## config.mk

```make
export PLATFORM = ihp-sg13g2
export DESIGN_NAME = sequencer
export DESIGN_NICKNAME = d
export VERILOG_FILES = /design/src/rtl/sequencer.sv
export SDC_FILE = /design/constraint.sdc
export NUM_CORES = 1
export LEC_CHECK = 0
export ABC_AREA = 1
export BUFFER_PORTS_ARGS = -buffer_cell sg13g2_buf_2
export CORE_AREA = 24 24 87 90
export CTS_BUF_LIST = sg13g2_buf_16
export DETAILED_ROUTE_END_ITERATION = 7
export DIE_AREA = 0 0 111 114
export PLACE_DENSITY = 0.44
export SLEW_MARGIN = 20
export SYNTH_ARGS = -nofsm -noshare
export SYNTH_HDL_FRONTEND = slang
export SYNTH_SLANG_ARGS = --single-unit
```

## constraint.sdc

```tcl
create_clock -name clock -period 0.9 [get_ports clock]
set_input_delay 0.135 -clock clock [delete_from_list [all_inputs] [get_ports clock]]
set_output_delay 0.135 -clock clock [all_outputs]
set_load 0.01 [all_outputs]
```

## src/rtl/sequencer.sv

```systemverilog
// rtl/sequencer.sv - control-unit FSM for the accumulator processor; optional SEQ_MEM_READY_EN adds mem_ready wait states
// Outputs are decoded combinationally from state, op and z_flag, and are forced low while reset is high.
module sequencer #(
    parameter int OP_W = 3
) (
    input  logic            clock,
    input  logic            reset,
`ifdef SEQ_MEM_READY_EN
    input  logic            mem_ready,
`endif
    input  logic [OP_W-1:0] op,
    input  logic            z_flag,
    output logic            ACC_bus,
    output logic            load_ACC,
    output logic            ALU_ACC,
    output logic            ALU_add,
    output logic            ALU_sub,
    output logic            ALU_xor,
    output logic            PC_bus,
    output logic            load_PC,
    output logic            INC_PC,
    output logic            Addr_bus,
    output logic            load_IR,
    output logic            load_MAR,
    output logic            MDR_bus,
    output logic            load_MDR,
    output logic            CS,
    output logic            R_NW,
    output logic            halted
);

    typedef enum logic [3:0] {
        FETCH0 = 4'd0,
        FETCH1 = 4'd1,
        FETCH2 = 4'd2,
        DECODE = 4'd3,
        MEMRD  = 4'd4,
        EXEC   = 4'd5,
        STORE0 = 4'd6,
        STORE1 = 4'd7,
        BNE0   = 4'd8,
        XOR0   = 4'd9,
        HALT   = 4'd10
    } state_t;

    localparam logic [2:0] OP_LOAD  = 3'b000;
    localparam logic [2:0] OP_STORE = 3'b001;
    localparam logic [2:0] OP_ADD   = 3'b010;
    localparam logic [2:0] OP_SUB   = 3'b011;
    localparam logic [2:0] OP_BNE   = 3'b100;
    localparam logic [2:0] OP_XOR   = 3'b101;
    localparam logic [2:0] OP_HALT  = 3'b110;
    localparam logic [2:0] OP_NOP   = 3'b111;

    state_t     state;
    state_t     next_state;
    logic [2:0] opc;
    logic       mem_go;

    assign opc = op[2:0];

`ifdef SEQ_MEM_READY_EN
    assign mem_go = mem_ready;
`else
    assign mem_go = 1'b1;
`endif

    always_ff @(posedge clock) begin
        if (reset) begin
            state <= FETCH0;
        end else begin
            state <= next_state;
        end
    end

    always_comb begin
        next_state = FETCH0;
        unique case (state)
            FETCH0: next_state = FETCH1;
            FETCH1: next_state = mem_go ? FETCH2 : FETCH1;
            FETCH2: next_state = DECODE;
            DECODE: begin
                unique case (opc)
                    OP_LOAD, OP_ADD, OP_SUB: next_state = MEMRD;
                    OP_STORE:                next_state = STORE0;
                    OP_BNE:                  next_state = BNE0;
                    OP_XOR:                  next_state = XOR0;
                    OP_HALT:                 next_state = HALT;
                    OP_NOP:                  next_state = FETCH0;
                    default:                 next_state = FETCH0;
                endcase
            end
            MEMRD:  next_state = mem_go ? EXEC : MEMRD;
            EXEC:   next_state = FETCH0;
            STORE0: next_state = STORE1;
            STORE1: next_state = mem_go ? FETCH0 : STORE1;
            BNE0:   next_state = FETCH0;
            XOR0:   next_state = FETCH0;
            HALT:   next_state = HALT;
            default: next_state = FETCH0;
        endcase
    end

    always_comb begin
        ACC_bus  = 1'b0;
        load_ACC = 1'b0;
        ALU_ACC  = 1'b0;
        ALU_add  = 1'b0;
        ALU_sub  = 1'b0;
        ALU_xor  = 1'b0;
        PC_bus   = 1'b0;
        load_PC  = 1'b0;
        INC_PC   = 1'b0;
        Addr_bus = 1'b0;
        load_IR  = 1'b0;
        load_MAR = 1'b0;
        MDR_bus  = 1'b0;
        load_MDR = 1'b0;
        CS       = 1'b0;
        R_NW     = 1'b0;
        halted   = 1'b0;
        if (!reset) begin
            unique case (state)
                FETCH0: begin
                    PC_bus   = 1'b1;
                    load_MAR = 1'b1;
                    load_PC  = 1'b1;
                    INC_PC   = 1'b1;
                end
                FETCH1: begin
                    CS   = 1'b1;
                    R_NW = 1'b1;
                end
                FETCH2: begin
                    MDR_bus = 1'b1;
                    load_IR = 1'b1;
                end
                DECODE: begin
                    Addr_bus = 1'b1;
                    load_MAR = 1'b1;
                end
                MEMRD: begin
                    CS   = 1'b1;
                    R_NW = 1'b1;
                end
                EXEC: begin
                    MDR_bus  = 1'b1;
                    load_ACC = 1'b1;
                    ALU_ACC  = (opc != OP_LOAD);
                    ALU_add  = (opc == OP_ADD);
                    ALU_sub  = (opc == OP_SUB);
                end
                STORE0: begin
                    ACC_bus  = 1'b1;
                    load_MDR = 1'b1;
                end
                STORE1: begin
                    CS = 1'b1;
                end
                BNE0: begin
                    // Branch taken when the accumulator is non-zero: PC loads the address field.
                    Addr_bus = !z_flag;
                    load_PC  = !z_flag;
                end
                XOR0: begin
                    load_ACC = 1'b1;
                    ALU_ACC  = 1'b1;
                    ALU_xor  = 1'b1;
                end
                HALT: begin
                    halted = 1'b1;
                end
                default: begin
                    halted = 1'b0;
                end
            endcase
        end
    end

endmodule

```

==> run_results.csv, run 1 <==
group,metric,value,unit
run_status,status,"finished with violations",
run_status,failed_checks,"setup timing",
drt,postRouteAntennaNets,0,
synth,avgSynthCellArea,10.2,µm²
synth,post_synth_num_cell_types,21,
sta,postLayoutSetupSlackWorst,-0.0549,ns
synth,mapped_cell_area,793,µm²
global_routing,grt_pass1_vias,609,
layout,final_cell_count_no_fill,121,
sta,fin_worst_skew,0.000468,ns
sta,fin_crit,0.955,ns
power,worst_ir_drop_vdd,7.01,mV
floorplan,die_x,111,µm
critical_path,worstPathMaxFanout,4,
clock_network,ctsRootBufferMaster,"buf_16",
synth,synth_simple_gate_area_share,48.5,%
layout,synthesis_to_layout_area_growth,66.8,%
sta,timing_worst_slew_pin_value,0.125,ns
clock_network,numCtsBuffers,3,
sta,relSlewSlack,95.0,%
power,total_power_density_per_cell_area,750,nW/µm²
sta,grt_setup_unrepaired,"true",
critical_path,setup.worst_path.start_class,"flip-flop",
drt,drt_iter0_drc,31,
synth,postSynthCellCount,78,
floorplan,die_h,114,µm
layout,fillerInstances,274,
floorplan,die_area,12700,µm²
layout,layout.area.seq,203,µm²
synth,synthTopCellsByCount,"inv_1, nand2_1, nor2_1",
clock_network,cts.htree.levels,1,
synth,sequential_share_of_the_synthesized_area,24.7,%
synth,largest_family_of_logic_cells_by_synthesized_area,"simple AND/OR/NAND/NOR gates",
global_routing,grt_start_max_net_pins,7,
drt,detail_route.wirelength,2.35,mm
synth,synth-warning-count,1,
drt,drt-vias-per-instance,4.62,
critical_path,cp.required,0.76,ns
global_routing,number_of_antenna_violations_at_the_first_check_in_global_routing,0,
synth,synth_compound_area_share,12.1,%
drt,drcViolationCount,0,
critical_path,cp-end-kind,"primary output",
layout,largest-register,"state",
sta,fmax,1050,MHz
synth,dominantRegCellSynth,"dfrbpq_1",
floorplan,placement_rows,16,
drt,drt_pre_antenna_iters,2,
critical_path,path_class,"reg -> out",
floorplan,core_area,3800,µm²
sta,setup_tns,-0.427,ns
synth,synth-seq-cells,4,
place,buffer_ports.inserted,22,
clock_network,clock_path_buffers,2,
clock_network,tritoncts,"done",
global_routing,grt_first_pass_wirelength,3.74,mm
layout,top_regs,"state (4)",
synth,synthMuxAreaShare,0,%
job,drv.max_cap_violation_count,0,
layout,n_antenna_cell,0,
critical_path,timing.critical_path.arrival,0.82,ns
global_routing,groute.usage.overall,2.67,%
floorplan,num_io_pins,23,
sta,hold_viol_final,0,
drt,routedWlPerCell,19.4,µm
sta,layout_worst_path_cycle_share,106,%
clock_network,cts_num_sinks,4,
layout,area_occupied_by_multi_input_gates,530,µm²
synth,synth.top_cells.by_area,"dfrbpq_1, nand2_1, nor2_1",
place,detailedPlacementHpwl,1.92,mm
sta,setup_viol,13,
floorplan,tap_cells,0,
place,dp_slack,0.000492,ns
sta,final_max_slew_violation_count,0,
critical_path,ff2ff_setup_slack,-0.01,ns
floorplan,initial_cell_density_of_the_core,20.8,%
layout,largest_register_ff_count,4,
sta,fanout_violations,0,
worst_hold_path,hp-class,"in -> reg",
drt,routed-via-count,559,
clock_network,cts.reportedPaths.clkPinSlew,0.02,ns
layout,final_util,34.8,%
place,final_gp_congestion,0.545,
layout,layout.nets,129,
synth,yosys.area_share.xor_xnor,0,%
clock_network,worst_skew_pair.late_latency,0.12,ns
global_routing,overflow,0,
synth,yosys.area.top_type_share,24.7,%
power,power.leakage,160,nW
layout,final_layout_size_suffix_gt1_share,44.6,%
place,place_inst,104,
synth,synth_area_leader_cell,"dfrbpq_1",
==> area by class of cell <==
type,count,area share [%]
Multi-Input combinational cell,55,40.1
Timing Repair Buffer,39,24.7
Sequential cell,4,15.4
Clock buffer,3,10.3
Inverter,16,7.41
Tie cell,4,2.19
==> cells by family after synthesis <==
family,Yosys count
AOI/OAI and AO/OA,10
buffers and inverters,18
DFF,4
other,1
and+or+nand+nor,45
==> metal layers <==
metal / vias to the layer above / wire, µm / GRT usage, % / share of wire [%]
Metal1: 327 / - / - / -
Metal4: 0 / 0 / 0 / 0
Metal2: 232 / 1190 / 6.67 / 51
Metal3: 0 / 1160 / 4.32 / 49
Metal5: - / 0 / 0 / 0
==> what timing repair did <==
item / in CTS / in global routing
hold buffers: 0 / 0
setup buffers: 9 / 5
endpoints found under the setup margin: 14 / 18
gates resized for setup: 9 / 11
pin swaps: 3 / 8
==> cell usage in the layout (no fill, tap or decap), drive strengths merged <==
master  instances
dfrbpq          4
a21o            1
inv            16
nor2           15
nor3            2
a21oi           5
nor4            1
a22oi           1
buf            42
nand3           6
nand2          17
o21ai           3
nand2b          2
nor2b           2
tiehi           4
==> worst max-delay path: stages (launching register included) <==
cell      delay (ns)
dfrbpq_2        0.20
buf_1           0.08
buf_2           0.07
nand2_2         0.06
buf_2           0.10
o21ai_1         0.10
buf_2           0.11
==> path summary, 6_finish.rpt <==
path	start	end	cells past startpoint
max reg2reg	state[0]$_SDFF_PP0_	state[3]$_SDFF_PP0_	9
min reg2reg	state[2]$_SDFF_PP0_	state[2]$_SDFF_PP0_	4
min	op[1]	state[0]$_SDFF_PP0_	4
max	state[0]$_SDFF_PP0_	CS	6
==> stage by stage <==
stage	hold WS [ns]	area [µm²]	total power, W
global route	0.298	1320	0.00103
CTS	0.270	1250	0.000985
finish	0.265	1320	0.000992
global placement	0.389	1020	0.000387
floorplan	0.280	815	0.000334
detailed placement	0.392	1020	0.000386
==> power by group <==
part	switching, W	total (W)	internal [W]
sequential	0.00000897	0.000266	0.000257
combinational	0.0000827	0.000146	0.0000631
clock	0.0000978	0.000581	0.000483
total	0.000190	0.000992	0.000803
Note: power is estimated with default switching activity, not from simulation.
==> run 2, diff against run 1 <==
--- a/config.mk
+++ b/config.mk
@@ -5,13 +5,12 @@
 export SDC_FILE = /design/constraint.sdc
 export NUM_CORES = 1
 export LEC_CHECK = 0
-export ABC_AREA = 1
 export BUFFER_PORTS_ARGS = -buffer_cell sg13g2_buf_2
 export CORE_AREA = 24 24 87 90
 export CTS_BUF_LIST = sg13g2_buf_16
 export DETAILED_ROUTE_END_ITERATION = 7
 export DIE_AREA = 0 0 111 114
-export PLACE_DENSITY = 0.44
+export PLACE_DENSITY = 0.46
 export SLEW_MARGIN = 20
 export SYNTH_ARGS = -nofsm -noshare
 export SYNTH_HDL_FRONTEND = slang
==> run_results.csv, run 2 <==
group,metric,value,unit
run_status,status,"finished with violations",
run_status,failed_checks,"setup timing",
sta,postLayoutSetupSlackWorst,-0.0701,ns
drt,detail_route.wirelength,2.59,mm
floorplan,die_x,111,µm
floorplan,initial_cell_density_of_the_core,22.8,%
synth,synth-seq-cells,4,
synth,synth-warning-count,1,
place,detailedPlacementHpwl,1.96,mm
layout,final_cell_count_no_fill,123,
critical_path,timing.reg2reg.worst_path_depth,4,
drt,drt-vias-per-instance,4.97,
clock_network,tritoncts,"done",
critical_path,path_class,"reg -> out",
place,final_gp_congestion,0.522,
synth,mapped_cell_area,865,µm²
critical_path,setup.worst_path.start_class,"flip-flop",
critical_path,ff2ff_setup_slack,0.04,ns
worst_hold_path,min_path_cells,3,
sta,fmax,1030,MHz
power,combinational_group_share_of_total_power,19.9,%
drt,routedWlPerCell,21.1,µm
layout,layout.nets,131,
synth,synthTopCellsByCount,"nor3_1, inv_1, nand2b_1",
layout,n_antenna_cell,0,
power,power.leakage,151,nW
sta,layout_worst_path_cycle_share,108,%
global_routing,grt_start_max_net_pins,9,
layout,fillerInstances,250,
sta,setup_viol,11,
clock_network,clock_path_buffers,2,
drt,drt_pre_antenna_iters,2,
floorplan,placement_rows,16,
global_routing,groute.layer.metal4.usage,0,%
critical_path,worstReg2RegEnd,"state[1]$_SDFF_PP0_",
synth,yosys.area_share.xor_xnor,1.68,%
global_routing,grt_pass1_vias,619,
layout,layout_commonest_cell,"buf_2",
synth,largest_family_of_logic_cells_by_synthesized_area,"simple AND/OR/NAND/NOR gates",
power,design_power_total,0.00105,W
synth,dominantRegCellSynth,"dfrbpq_1",
power,worst_ir_drop_vdd,3.52,mV
sta,setup_tns,-0.373,ns
layout,top_regs,"state (4)",
global_routing,grt_metal3_use,4.75,%
drt,postRouteAntennaNets,0,
power,total_power_density_per_cell_area,674,nW/µm²
critical_path,worstPathMaxFanout,6,
global_routing,grt_first_pass_wirelength,3.72,mm
worst_hold_path,hold_start,"op[2]",
job,drv.max_cap_violation_count,0,
global_routing,grt_util_metal2,6.17,%
floorplan,die_h,114,µm
sta,hold_viol_final,0,
drt,routed-via-count,611,
floorplan,tap_cells,0,
global_routing,number_of_antenna_violations_at_the_first_check_in_global_routing,0,
synth,synth_area_leader_cell,"dfrbpq_1",
synth,sequential_share_of_the_synthesized_area,22.6,%
drt,drt_iter0_drc,25,
layout,largest-register,"state",
clock_network,ctsRootBufferMaster,"buf_16",
layout,largest_register_ff_count,4,
power,power.switching,0.000200,W
drt,drcViolationCount,0,
worst_hold_path,min_delay_worst_endpoint,"state[3]$_SDFF_PP0_",
layout,synthesis_to_layout_area_growth,79.9,%
critical_path,cp-end-kind,"primary output",
floorplan,core_area,3800,µm²
sta,fin_worst_skew,0.000418,ns
global_routing,overflow,0,
global_routing,top_usage_layer,"Metal2",
critical_path,timing.critical_path.arrival,0.84,ns
synth,synth_compound_area_share,12.8,%
synth,synthMuxAreaShare,0,%
synth,avgSynthCellArea,12.2,µm²
synth,synthMostInstantiatedCell,"nor3_1",
sta,grt_setup_unrepaired,"true",
critical_path,cp.required,0.76,ns
clock_network,cts.reportedPaths.clkPinSlew,0.02,ns
layout,layout.cells.most_common_list,"buf_2, buf_1, buf_8, nand2b_1",
critical_path,timing.rr.start,"state[3]$_SDFF_PP0_",
clock_network,numCtsBuffers,3,
synth,synth_simple_gate_area_share,45.3,%
power,clkPwrFrac,54.7,%
worst_hold_path,hp-class,"in -> reg",
place,place_inst,104,
clock_network,cts_num_sinks,4,
sta,fin_crit,0.970,ns
power,power_frac_seq,25.5,%
place,buffer_ports.inserted,22,
global_routing,groute.usage.overall,2.69,%
clock_network,cts.htree.levels,1,
floorplan,num_io_pins,23,
clock_network,worst_skew_pair.late_latency,0.12,ns
power,p_int,0.000849,W
floorplan,die_area,12700,µm²
synth,post_synth_num_cell_types,25,
power,switching_share,19.1,%
sta,relSlewSlack,94.2,%
synth,synth.top_cells.by_area,"dfrbpq_1, nor3_1, nand2b_1",
layout,final_layout_size_suffix_gt1_share,51.2,%
sta,fanout_violations,0,
synth,postSynthCellCount,71,
synth,yosys.area.top_type_share,22.6,%
sta,final_max_slew_violation_count,0,
sta,timing_worst_slew_pin_value,0.146,ns
-- run 2: cell types whose count changed after synthesis, moves of 3 or more --
cell | before | now
nor3_1 | 1 | 8
inv_1 | 14 | 6
nor4_1 | 1 | 4
a22oi_1 | 1 | 4
nand2b_1 | 2 | 6
nor2_1 | 12 | 4
nand2_2 | 3 | 0
nand3_1 | 6 | 3
nand2_1 | 14 | 4
nor2_2 | 3 | 0
nor2b_1 | 1 | 5
-- run 2: kinds of logic after synthesis --
logic type	Yosys count
compound gates	11
xor+xnor	1
buf+inv	12
flops	4
other cells	1
simple gates	42
-- run 2: cell type report --
cell class                 count  area [µm²]  share of cell area, %
tie                            4        29.0                   1.86
timing repair buffer          52         524                   33.7
sequential                     4         203                   13.1
multi-input combinational     54         626                   40.2
inverter                       6        38.1                   2.45
clock buffer                   3         136                   8.74
-- run 2: how the worst max path moves through the flow --
stage                              from  slack (ns)  cells past startpoint  endpoint
floorplan           state[3]$_SDFF_PP0_        0.04                      4  load_MDR
global placement    state[0]$_SDFF_PP0_        0.02                      4   ALU_sub
detailed placement  state[0]$_SDFF_PP0_        0.03                      4   ALU_sub
CTS                 state[3]$_SDFF_PP0_       -0.06                      4    INC_PC
global route        state[0]$_SDFF_PP0_       -0.15                      4   ALU_sub
finish              state[3]$_SDFF_PP0_       -0.07                      4    PC_bus
-- run 2: per-stage QoR --
| stage | instance area [µm²] | util [%] | hold slack, ns | worst slack [ns] |
|---|---|---|---|---|
| 3_3_place_gp | 1100 | 29.0 | 0.360 | 0.0179 |
| 4_1_cts | 1390 | 36.5 | 0.238 | -0.0617 |
| 5_1_grt | 1560 | 40.9 | 0.268 | -0.154 |
| 3_5_place_dp | 1100 | 29.0 | 0.361 | 0.0350 |
| 6_report | 1560 | 40.9 | 0.240 | -0.0701 |
| 2_1_floorplan | 898 | - | 0.239 | 0.0384 |
-- run 2: per-layer routing --
metal   wire length [µm]  share of wire [%]  up-vias
Metal1                 -                  -      346
Metal2              1430                 55      263
Metal3              1170                 45        2
Metal4                 2              0.077        0
Metal5                 0                  0        -
-- run 2: power groups by stage --
stage / sequential, W / combinational (W) / clock, W
floorplan: 0.000260 / 0.000112 / 0
global placement: 0.000266 / 0.000152 / 0
detailed placement: 0.000265 / 0.000153 / 0
CTS: 0.000268 / 0.000176 / 0.000579
global route: 0.000268 / 0.000229 / 0.000590
finish: 0.000267 / 0.000208 / 0.000573
-- run 2: critical path, stage by stage, from the launching register on --
cell	delay [ns]
dfrbpq_2	0.18
or2_2	0.19
buf_8	0.10
nor4_2	0.13
buf_2	0.12
-- run 2: timing repair --
| action | CTS | global route |
|---|---|---|
| setup endpoints to repair | 15 | 18 |
| pin swaps | 5 | 7 |
| hold buffers | 0 | 0 |
| setup buffers | 8 | 8 |
| cloned | 0 | 0 |
| resized for setup | 18 | 19 |
==> run 3, diff against run 2 <==
--- a/config.mk
+++ b/config.mk
@@ -10,7 +10,7 @@
 export CTS_BUF_LIST = sg13g2_buf_16
 export DETAILED_ROUTE_END_ITERATION = 7
 export DIE_AREA = 0 0 111 114
-export PLACE_DENSITY = 0.46
+export PLACE_DENSITY = 0.48
 export SLEW_MARGIN = 20
 export SYNTH_ARGS = -nofsm -noshare
 export SYNTH_HDL_FRONTEND = slang
==> constraint.sdc (replaced) <==
create_clock -name clock -period 0.8 [get_ports clock]
set_input_delay 0.12 -clock clock [delete_from_list [all_inputs] [get_ports clock]]
set_output_delay 0.12 -clock clock [all_outputs]
set_load 0.01 [all_outputs]
==> run_results.csv, run 3 (same netlist as run 2, synthesis figures left out) <==
group,metric,value,unit
global_routing,groute.layer.metal4.usage,0,%
sta,layout_worst_path_cycle_share,120,%
sta,postLayoutSetupSlackWorst,-0.163,ns
global_routing,grt_start_max_net_pins,9,
sta,fin_worst_skew,0.0000657,ns
sta,fin_crit,0.963,ns
layout,largest-register,"state",
floorplan,num_io_pins,23,
drt,routed-via-count,610,
sta,grt_setup_unrepaired,"true",
floorplan,die_area,12700,µm²
floorplan,initial_cell_density_of_the_core,22.8,%
clock_network,worst_skew_pair.late_latency,0.12,ns
sta,final_max_slew_violation_count,0,
clock_network,ctsRootBufferMaster,"buf_16",
sta,setup_viol,19,
layout,layout_commonest_cell,"buf_2",
power,power.leakage,146,nW
global_routing,grt_metal3_use,4.60,%
drt,detail_route.wirelength,2.69,mm
power,worst_ir_drop_vdd,2.38,mV
layout,synthesis_to_layout_area_growth,84.3,%
layout,layout.area.seq,203,µm²
power,p_int,0.000966,W
global_routing,top_usage_layer,"Metal2",
drt,postRouteAntennaNets,0,
global_routing,number_of_antenna_violations_at_the_first_check_in_global_routing,0,
global_routing,grt_util_metal2,8.60,%
place,detailedPlacementHpwl,2.01,mm
drt,drt_iter0_drc,40,
power,power.switching,0.000241,W
layout,area_occupied_by_multi_input_gates,635,µm²
run_status,failed_checks,"setup timing",
critical_path,cp-end-kind,"primary output",
worst_hold_path,hp-class,"in -> reg",
drt,drcViolationCount,0,
global_routing,groute.usage.overall,3.16,%
global_routing,grt_pass1_vias,638,
sta,hold_viol_final,0,
critical_path,path_class,"reg -> out",
power,total_power_density_per_cell_area,757,nW/µm²
place,final_gp_congestion,0.495,
clock_network,numCtsBuffers,3,
critical_path,worstPathMaxFanout,5,
clock_network,cts.reportedPaths.clkPinSlew,0.02,ns
place,buffer_ports.inserted,22,
drt,routedWlPerCell,20.9,µm
critical_path,setup.worst_path.start_class,"flip-flop",
clock_network,cts_num_sinks,4,
layout,fillerInstances,263,
drt,drt_pre_antenna_iters,3,
place,place_inst,115,
layout,final_cell_count_no_fill,129,
critical_path,timing.critical_path.arrival,0.84,ns
power,switching_share,19.9,%
floorplan,die_h,114,µm
drt,drt-vias-per-instance,4.73,
critical_path,cp.required,0.68,ns
power,design_power_total,0.00121,W
layout,n_antenna_cell,0,
floorplan,placement_rows,16,
layout,layout.cells.most_common_list,"buf_2, buf_1, nor3_2, nand2b_1, buf_8",
clock_network,cts-hold-fix-buffers,0,
run_status,status,"finished with violations",
job,drv.max_cap_violation_count,0,
global_routing,grt_first_pass_wirelength,4.23,mm
layout,layout.nets,137,
floorplan,core_area,3800,µm²
global_routing,overflow,0,
clock_network,cts.htree.levels,1,
sta,fmax,1040,MHz
sta,relSlewSlack,94.2,%
sta,timing_worst_slew_pin_value,0.146,ns
layout,final_util,41.9,%
layout,top_regs,"state (4)",
clock_network,clock_path_buffers,2,
layout,final_layout_size_suffix_gt1_share,49.6,%
power,power_frac_seq,24.9,%
layout,largest_register_ff_count,4,
power,combinational_group_share_of_total_power,20.8,%
sta,fanout_violations,0,
clock_network,tritoncts,"done",
power,clkPwrFrac,54.3,%
floorplan,die_x,111,µm
floorplan,tap_cells,0,
-- run 3: final timing paths --
kind | startpoint | endpoint | slack, ns | cells past startpoint
max | state[0]$_SDFF_PP0_ | MDR_bus | -0.16 | 7
min | op[2] | state[3]$_SDFF_PP0_ | 0.23 | 3
max reg2reg | state[0]$_SDFF_PP0_ | state[1]$_SDFF_PP0_ | -0.06 | 6
min reg2reg | state[3]$_SDFF_PP0_ | state[3]$_SDFF_PP0_ | 0.39 | 3
-- run 3: critical path: stages (launching register included) --
cell and delay, ns:
dfrbpq_2 0.20, buf_1 0.09, buf_8 0.07, buf_8 0.07, inv_2 0.05, a22oi_1 0.10
nor2_2 0.06, buf_2 0.08
-- run 3: cell type report --
| cell class | instances | share of cell area, % |
|---|---|---|
| Clock buffer | 3 | 8.53 |
| Tie cell | 4 | 1.82 |
| Inverter | 6 | 2.28 |
| Multi-Input combinational cell | 54 | 39.8 |
| Sequential cell | 4 | 12.7 |
| Timing Repair Buffer | 58 | 34.8 |
-- run 3: metal layers --
metal / vias up / share of wire (%) / wire, µm
Metal1: 354 / - / -
Metal2: 256 / 57 / 1540
Metal3: 0 / 43 / 1160
Metal4: 0 / 0 / 0
Metal5: - / 0 / 0
-- run 3: per-stage QoR --
step	area, µm²	TNS [ns]	hold WS [ns]	setup slack [ns]
3_3_place_gp	1190	-0.475	0.348	-0.0706
6_report	1590	-2.06	0.229	-0.163
3_5_place_dp	1190	-0.301	0.343	-0.0611
4_1_cts	1550	-1.87	0.223	-0.136
2_1_floorplan	905	-0.0168	0.224	-0.0168
5_1_grt	1590	-3.30	0.249	-0.217
-- run 3: power by group through the flow --
stage / combinational, W / clock, W / sequential (W)
after floorplan: 0.000127 / 0 / 0.000292
after global placement: 0.000186 / 0 / 0.000300
after detailed placement: 0.000186 / 0 / 0.000299
after CTS: 0.000234 / 0.000660 / 0.000301
after global routing: 0.000275 / 0.000681 / 0.000303
final: 0.000251 / 0.000655 / 0.000301
-- run 3: timing repair --
item / CTS / global route
pin swaps: 10 / 5
resized for setup: 27 / 8
endpoints found under the setup margin: 18 / 21
setup buffers: 10 / 2
